==> src/rtl/pc_pkg.sv <==
// Shared definitions for the fetch-stage program counter.
// Redirect classes are numerically ordered by priority.
package pc_pkg;

    typedef enum logic [2:0] {
        CLS_SEQ    = 3'd0,
        CLS_JUMP   = 3'd1,
        CLS_BRANCH = 3'd2,
        CLS_ERET   = 3'd3,
        CLS_EXC    = 3'd4
    } redir_cls_e;

    localparam int          DEF_STEP         = 4;
    localparam logic [31:0] DEF_RESET_VECTOR = 32'h0000_0000;
    localparam logic [31:0] DEF_EXC_VECTOR   = 32'h0000_0080;

endpackage

==> src/rtl/pc_redirect_arbiter.sv <==
// Combinational redirect selection: picks the highest-priority
// new request, then weighs it against the held pending entry.
import pc_pkg::*;

module pc_redirect_arbiter #(
    parameter int               WIDTH      = 32,
    parameter int               STEP       = DEF_STEP,
    parameter logic [WIDTH-1:0] EXC_VECTOR = WIDTH'(DEF_EXC_VECTOR)
) (
    input  logic             jump,
    input  logic [WIDTH-1:0] jump_target,
    input  logic             branch_taken,
    input  logic [WIDTH-1:0] branch_target,
    input  logic             eret,
    input  logic [WIDTH-1:0] epc,
    input  logic             exception,
    input  logic             pend_valid,
    input  logic [WIDTH-1:0] pend_target,
    input  redir_cls_e       pend_cls,
    output redir_cls_e       new_cls,
    output logic [WIDTH-1:0] new_target,
    output redir_cls_e       win_cls,
    output logic [WIDTH-1:0] win_target
);

    localparam logic [WIDTH-1:0] ALIGN_MASK = ~(WIDTH'(STEP) - WIDTH'(1));

    logic [WIDTH-1:0] raw_target;

    always_comb begin
        new_cls    = CLS_SEQ;
        raw_target = '0;
        if (exception) begin
            new_cls    = CLS_EXC;
            raw_target = EXC_VECTOR;
        end else if (eret) begin
            new_cls    = CLS_ERET;
            raw_target = epc;
        end else if (branch_taken) begin
            new_cls    = CLS_BRANCH;
            raw_target = branch_target;
        end else if (jump) begin
            new_cls    = CLS_JUMP;
            raw_target = jump_target;
        end
        new_target = raw_target & ALIGN_MASK;
    end

    // Pending entry wins only when strictly higher; ties go to the new input.
    always_comb begin
        win_cls    = new_cls;
        win_target = new_target;
        if (pend_valid && (pend_cls > new_cls)) begin
            win_cls    = pend_cls;
            win_target = pend_target;
        end
    end

endmodule

==> src/rtl/pc_unit.sv <==
// Fetch program counter: advances on I-cache hit, redirects by
// priority, and holds one redirect across a cache stall.
import pc_pkg::*;

module pc_unit #(
    parameter int               WIDTH        = 32,
    parameter int               STEP         = DEF_STEP,
    parameter logic [WIDTH-1:0] RESET_VECTOR = WIDTH'(DEF_RESET_VECTOR),
    parameter logic [WIDTH-1:0] EXC_VECTOR   = WIDTH'(DEF_EXC_VECTOR)
) (
    input  logic             clk,
    input  logic             rst_n,
    input  logic             hit,
    input  logic             jump,
    input  logic [WIDTH-1:0] jump_target,
    input  logic             branch_taken,
    input  logic [WIDTH-1:0] branch_target,
    input  logic             eret,
    input  logic             exception,
    output logic [WIDTH-1:0] pc_out,
    output logic [WIDTH-1:0] pc_plus_step,
    output logic [WIDTH-1:0] epc_out,
    output logic             redirect_pending
);

    logic [WIDTH-1:0] pc_q, pc_d;
    logic [WIDTH-1:0] epc_q, epc_d;
    logic             pend_valid_q, pend_valid_d;
    logic [WIDTH-1:0] pend_target_q, pend_target_d;
    redir_cls_e       pend_cls_q, pend_cls_d;

    redir_cls_e       new_cls, win_cls;
    logic [WIDTH-1:0] new_target, win_target;

    pc_redirect_arbiter #(
        .WIDTH      (WIDTH),
        .STEP       (STEP),
        .EXC_VECTOR (EXC_VECTOR)
    ) u_arb (
        .jump          (jump),
        .jump_target   (jump_target),
        .branch_taken  (branch_taken),
        .branch_target (branch_target),
        .eret          (eret),
        .epc           (epc_q),
        .exception     (exception),
        .pend_valid    (pend_valid_q),
        .pend_target   (pend_target_q),
        .pend_cls      (pend_cls_q),
        .new_cls       (new_cls),
        .new_target    (new_target),
        .win_cls       (win_cls),
        .win_target    (win_target)
    );

    assign pc_plus_step = pc_q + WIDTH'(STEP);

    always_comb begin
        pc_d          = pc_q;
        epc_d         = epc_q;
        pend_valid_d  = pend_valid_q;
        pend_target_d = pend_target_q;
        pend_cls_d    = pend_cls_q;
        if (exception) begin
            pc_d         = win_target;
            epc_d        = pc_q;
            pend_valid_d = 1'b0;
            pend_cls_d   = CLS_SEQ;
        end else if (hit) begin
            pc_d         = (win_cls != CLS_SEQ) ? win_target : pc_plus_step;
            pend_valid_d = 1'b0;
            pend_cls_d   = CLS_SEQ;
        end else if ((new_cls != CLS_SEQ) && (new_cls >= pend_cls_q)) begin
            // Stall: keep the stronger redirect until fetch can move again.
            pend_valid_d  = 1'b1;
            pend_target_d = new_target;
            pend_cls_d    = new_cls;
        end
    end

    always_ff @(negedge clk or negedge rst_n) begin
        if (!rst_n) begin
            pc_q          <= RESET_VECTOR;
            epc_q         <= '0;
            pend_valid_q  <= 1'b0;
            pend_target_q <= '0;
            pend_cls_q    <= CLS_SEQ;
        end else begin
            pc_q          <= pc_d;
            epc_q         <= epc_d;
            pend_valid_q  <= pend_valid_d;
            pend_target_q <= pend_target_d;
            pend_cls_q    <= pend_cls_d;
        end
    end

    assign pc_out           = pc_q;
    assign epc_out          = epc_q;
    assign redirect_pending = pend_valid_q;

endmodule

==> config.mk <==
export PLATFORM = asap7
export DESIGN_NAME = pc_unit
export DESIGN_NICKNAME = d
export VERILOG_FILES = /design/src/rtl/pc_pkg.sv /design/src/rtl/pc_redirect_arbiter.sv /design/src/rtl/pc_unit.sv
export SDC_FILE = /design/constraint.sdc
export NUM_CORES = 1
export LEC_CHECK = 0
export ABC_AREA = 1
export ABC_CLOCK_PERIOD_IN_PS = 430
export BUFFER_PORTS_ARGS = -buffer_cell BUFx2_ASAP7_75t_R
export CAP_MARGIN = 30
export CORE_MARGIN = 1
export CORE_UTILIZATION = 60
export CORNER = BC
export DETAILED_ROUTE_END_ITERATION = 6
export PLACE_DENSITY = 0.88
export SYNTH_ARGS = -nofsm -noshare
export SYNTH_HDL_FRONTEND = slang
export SYNTH_SLANG_ARGS = --single-unit
==> constraint.sdc <==
# times in ps, capacitances in fF
create_clock -name clk -period 430 [get_ports clk]
set_input_delay 0 -clock clk [delete_from_list [all_inputs] [get_ports clk]]
set_output_delay 0 -clock clk [all_outputs]
set_load 1 [all_outputs]
==> metrics.cfg, run 1 <==
[outcome]
outcome=complete, but fails checks
violations=negative setup slack

[logic_synthesis]
synth_cell_types=32
synth.cell_area_um2=97.4
syn-instance-count=769
syn_area_per_cell_um2=0.127
yosysWarnings=1
ys_ff_latch=93
ys_seq_area_frac=0.362

[timing]
grt_setup_unrepaired=true
setup_viol=24
final_max_slew_viol_count=0
setup_slack_ps=-37.0
skew_ps=6.32
maxSlewHeadroom=0.375
tightest_slew_ps=200
hold-worst-slack_ps=40.4
fin_setup_tns_ps=-603
hold_violations=0

[worst_setup_path]
crit_top_cell=NAND2x1
setup.worst_path.start_class=flip-flop
slowest_stage=DFFASRHQNx1
worst-path-max-fanout=4
critPathCaptureType=output port
worstSetupPathType=flip-flop to output port
critPathArrivalTime_ps=467
cpPeakStageDelay_ps=45
worstPathRequired_ps=430
path_cells=NOR2x1, NAND2x1, NOR2x2, NAND2x2, INVx2, NAND2x1, AND2x2, OR2x2, BUFx3

[power]
peakVddDrop_v=0.00381
power.density_nw_per_um2=8300
p_leak_nw=63.8

[clocking]
cts_tree=done
cts_buffer_depth=2
cts_hold_buffers=0
clk_latency_ps=62
cts.sinks=93
cts-root-buf=BUFx4
path_clk_slew_ps=11
cts_made_buffers=9
htree_levels=3

[route]
vias=8499
antenna_left=0
drt_iter0_drc=186
drc_errors=0
viasPerCell=6.75
postRouteWirelength_mm=2.55
wl_per_cell_um=2.03
firstDrtPassIters=4

[floorplan]
initial_core_util=0.618
ioPinCount=168
fp.coreArea_um2=158
die_area_um2=217
die-height_um=14.7
die_w_um=14.7
num_rows=46

[global_routing]
grt_overflow=0
grt_max_degree=94
grt_pass1_vias=8142
grt_pass1_wl_mm=3.86
track_usage=0.141

[placement]
gp_congestion=0.559
dpl.hpwl_mm=1.76
port_buffers=157

[hold_path]
hold_path_class=flip-flop to flip-flop

[run]
maxCapViolCount=0

[finish]
final.fill_count=727
drive_above_1_share=0.332
antenna_cells=0
nets=1233
area.growth.synth_to_final_pct=30.2

flip-flops by register name, indices dropped and copies added, names as in the netlist:
| name | count |
|---|---|
| epc_out | 30 |
| pend_cls_q | 2 |
| pc_out | 30 |
| redirect_pending | 1 |
| pend_target_q | 30 |
stage by stage:
step	instances	util	area, um2	total power, mW	setup WS (ps)
2_1_floorplan	866	-	102	0.623	7.22
3_5_place_dp	1100	0.731	115	0.722	16.5
6_report	1259	0.804	127	1.05	-37.0
4_1_cts	1247	0.795	125	1.03	-30.6
3_3_place_gp	1100	0.731	115	0.718	18.3
5_1_grt	1259	0.804	127	1.09	-46.7
synth_stat cells, drive strengths merged:
master | instances | area, um2
INV | 105 | 4.67
NOR2 | 94 | 8.57
DFFASRHQN | 93 | 35.3
AOI21 | 82 | 9.56
AO21 | 72 | 6.30
NAND2 | 69 | 6.15
BUF | 54 | 4.45
AND2 | 43 | 3.82
OAI21 | 36 | 4.20
OA21 | 29 | 2.96
AND3 | 21 | 1.84
AO221 | 17 | 2.48
XOR2 | 15 | 2.41
OR2 | 9 | 0.787
AND4 | 5 | 0.510
OAI22 | 5 | 0.729
OR4 | 5 | 0.510
AOI211 | 4 | 0.700
NAND3 | 4 | 0.642
NOR3 | 4 | 0.642
AO22 | 1 | 0.131
TIEHI | 1 | 0.0437
TIELO | 1 | 0.0437
timing repair:
action / CTS / global route
resized for setup: 26 / 10
pin swaps: 29 / 15
endpoints found under the setup margin: 23 / 25
setup buffers: 39 / 13
critical path, delay by kind of cell, from the launching register on:
family        cells  cell delay [ps]
flops             1               45
simple gates      7              117
buf+inv           2               24
area by class of cell:
class	instances	area, um2	area share
inverters	104	4.69	0.0370
repair buffers	247	20.0	0.158
flip-flops and latches	93	35.3	0.278
well taps	92	2.68	0.0212
clock buffers	11	1.59	0.0125
clock inverters	98	4.40	0.0347
tie cells	99	4.33	0.0342
multi-input cells	515	53.8	0.425
path summary, 6_finish.rpt:
path / start / endpoint / slack (ps) / cells after the start
max in group asynchronous: rst_n / pend_target_q[2] / 197 / 2
max: pc_out[7] / pc_plus_step[17] / -37 / 9
min reg2reg: pend_cls_q[1] / pend_cls_q[1] / 40 / 1
max reg2reg: pc_out[7] / pc_out[16] / 200 / 11
min in group asynchronous: rst_n / epc_out[27] / 160 / 2
min: pend_cls_q[1] / pend_cls_q[1] / 40 / 1
cells by family after synthesis:
| group | share of synthesized area |
|---|---|
| buf+inv | 0.0936 |
| other cells | 0.000898 |
| compound gates | 0.278 |
| xor+xnor | 0.0247 |
| flops | 0.362 |
| simple gates | 0.241 |
cells in the final DEF (no fill, tap or decap), types with 12 or more instances in the layout:
cell type    Yosys  routed
INVx1          101     190
BUFx2           40     140
BUFx3            7     100
DFFASRHQNx1     93      93
TIEHIx1          1      93
AOI21x1         82      82
NOR2x1          88      82
AO21x1          72      72
NAND2x1         67      62
AND2x2          42      42
OAI21x1         36      36
OA21x2          29      29
AND3x1          21      21
AO221x1         17      17
XOR2x2          15      15
NOR2x2           6      12
report_power, final:
part           switching (mW)  internal [mW]  total (mW)  leakage (nW)
Combinational           0.176          0.163       0.339          50.3
Sequential             0.0387          0.305       0.343          10.4
Clock                   0.219          0.151       0.370          3.10
Total                   0.434          0.618        1.05          63.8
routing by layer:
metal / vias to the layer above / wire [um] / GRT usage
M1: 3173 / - / -
M5: 0 / 101 / 0.0485
M6: 0 / 0 / 0
M4: 144 / 399 / 0.0606
M2: 4406 / 733 / 0.279
M7: - / 0 / 0
M3: 776 / 1320 / 0.303
(Power assumes the default switching activity.)
==> run 2: changes to the inputs <==
- ABC_AREA: 1 -> default
- RECOVER_POWER: default -> 100
- TNS_END_PERCENT: default -> 30
==> run 2 against run 1 <==
Compared with the run above: the run still ends with negative setup slack unresolved; core utilization down 3.4 points; synthesized cell count fell by 8.5%; routed wire length decreased by 3.1%; largest power group unchanged; highest routed layer unchanged.
==> metrics.cfg, run 2 <==
[clocking]
cts_hold_buffers=0  ; unchanged
cts_tree=done
cts-root-buf=BUFx4
cts_made_buffers=9  ; unchanged
path_clk_slew_ps=10  ; about the same
clk_latency_ps=62  ; about the same
htree_levels=3  ; unchanged
cts.sinks=93  ; unchanged
cts_buffer_depth=2  ; unchanged

[logic_synthesis]
syn-instance-count=704  ; -8.5%
ys_ff_latch=93  ; unchanged
synth_area_leader_cell=DFFASRHQNx1
syn_area_per_cell_um2=0.134  ; +6.2%
ys_seq_area_frac=0.372  ; +0.0105
yosysWarnings=1  ; unchanged
synth.top_cells.by_count=95 x INVx1, 93 x DFFASRHQNx1, 64 x BUFx2
synth-main-ff-cell=DFFASRHQNx1
synth.cell_area_um2=94.7  ; -2.8%
synth.most_common_cell=INVx1
synth_cell_types=40  ; +25%
synth-async-reset-ratio=1.00  ; unchanged
synth_area_leaders=DFFASRHQNx1 37%, AOI21x1 6.7%, BUFx2 4.9%
yosys.area.top_type_share=0.372  ; +0.0105

[power]
power_mw=1.04  ; -1.4%
peakVddDrop_v=0.00227  ; -41%
p_leak_nw=59.5  ; -6.8%
power.density_nw_per_um2=8660  ; +4.4%

[finish]
mostFrequentLayoutCell=INVx1
antenna_cells=0  ; unchanged
nets=1125  ; -8.8%
drive_above_1_share=0.364  ; +0.0319
area.growth.synth_to_final_pct=26.6
mostFrequentLayoutCells=190 x INVx1, 170 x BUFx2, 93 x DFFASRHQNx1, 93 x TIEHIx1, 54 x AOI21x1
finalNonFillerCells=1151  ; -8.6%

[floorplan]
die_area_um2=212  ; -2.4%
fp.coreArea_um2=156  ; -1.3%
die-height_um=14.6  ; -1.2%
die_w_um=14.6  ; -1.2%
initial_core_util=0.608  ; -0.00963
ioPinCount=168  ; unchanged
num_rows=46  ; unchanged

[timing]
fin_setup_tns_ps=-905  ; -301 ps
tightest_slew_ps=196  ; -3.65 ps
grt_setup_unrepaired=true
setup_viol=24  ; unchanged
setup_slack_ps=-56.6  ; -19.6 ps
final_max_slew_viol_count=0  ; unchanged
hold-worst-slack_ps=39.0  ; -1.42 ps
hold_violations=0  ; unchanged
skew_ps=6.60  ; +0.278 ps
maxSlewHeadroom=0.387  ; +0.0114

[global_routing]
grt_pass1_vias=7853  ; -3.5%
grt_max_degree=61  ; -35%
grt_overflow=0  ; unchanged
track_usage=0.140  ; -0.00123
grt_pass1_wl_mm=3.79  ; -1.7%

[placement]
dp_slack_ps=4.69  ; -11.8 ps
gp_congestion=0.580  ; +3.8%
dpl.hpwl_mm=1.76  ; -0.26%
dp.cells=1036  ; -5.8%
port_buffers=157  ; unchanged

[worst_setup_path]
worstSetupPathType=flip-flop to output port
critPathCaptureType=output port
worstPathRequired_ps=430  ; about the same
setup.worst_path.start_class=flip-flop
worst-path-max-fanout=5  ; +1
r2r_slack_ps=184  ; -15 ps
critPathArrivalTime_ps=487  ; +20 ps

[route]
wl_m2_um=714  ; -2.6%
viasPerCell=7.28  ; +7.9%
drt_iter0_drc=214  ; +15%
wl_m3_mm=1.20  ; -8.5%
antenna_left=0  ; unchanged
vias=8384  ; -1.4%
firstDrtPassIters=4  ; unchanged
wl_m4_um=424  ; +6.3%
wl_per_cell_um=2.15  ; +6.0%
postRouteWirelength_mm=2.47  ; -3.1%
drc_errors=0  ; unchanged

[hold_path]
hold_path_class=flip-flop to flip-flop

[run]
maxCapViolCount=0  ; unchanged

[outcome]
outcome=complete, but fails checks
violations=negative setup slack

-- run 2: worst paths after layout --
kind / start / endpoint / cells after the start
max: pc_out[2] / pc_plus_step[30] / 6
min: pend_target_q[20] / pend_target_q[20] / 1
max reg2reg: pc_out[2] / pc_out[30] / 7
min reg2reg: pend_target_q[20] / pend_target_q[20] / 1
max in group asynchronous: rst_n / epc_out[10] / 2
min in group asynchronous: rst_n / pc_out[29] / 1
-- run 2: stage by stage --
stage	utilization	area (um2)
5_1_grt	0.770	120
3_5_place_dp	0.725	113
2_1_floorplan	-	99.0
6_report	0.770	120
3_3_place_gp	0.725	113
4_1_cts	0.770	120
-- run 2: logic make-up (layout without fill, tap and decap cells) --
| kind of cell | after synthesis | in the layout | share of synthesized area |
|---|---|---|---|
| XOR/XNOR | 20 | 20 | 0.0339 |
| AO/OA/AOI/OAI | 236 | 236 | 0.308 |
| other | 2 | 99 | 0.000924 |
| AND/OR/NAND/NOR | 189 | 189 | 0.183 |
| flip-flops | 93 | 93 | 0.372 |
| buffers and inverters | 164 | 422 | 0.101 |
-- run 2: what timing repair did --
item | 4_1_cts | 5_1_grt
pin swaps | 13 | 6
gates resized for setup | 15 | 7
setup buffers | 5 | 2
endpoints found under the setup margin | 24 | 24
-- run 2: cell type report --
type	count	area, um2
multi-input combinational	445	50.3
fill	780	35.8
sequential	93	35.3
timing repair buffer	219	17.1
tie	99	4.33
clock inverter	96	4.20
inverter	94	4.11
tap	92	2.68
clock buffer	13	1.85
-- run 2: report_power, final --
part | switching (mW) | leakage (nW) | internal (mW)
Clock | 0.212 | 3.16 | 0.162
Combinational | 0.158 | 45.5 | 0.153
Sequential | 0.0341 | 10.8 | 0.319
-- run 2: metal layers --
metal | global-route usage | share of wire | vias up
M1 | - | - | 3021
M2 | 0.287 | 0.29 | 4353
M3 | 0.281 | 0.49 | 860
M4 | 0.0595 | 0.17 | 150
M5 | 0.0611 | 0.052 | 0
M6 | 0 | 0 | 0
M7 | 0 | 0 | -
-- run 2: worst max-delay path, cell delays in order (launching register included) --
cell and delay (ps):
DFFASRHQNx1 42, OR5x1 39, OR4x2 39, BUFx6f 18, OR5x1 36, XNOR2x2 23
BUFx3 12
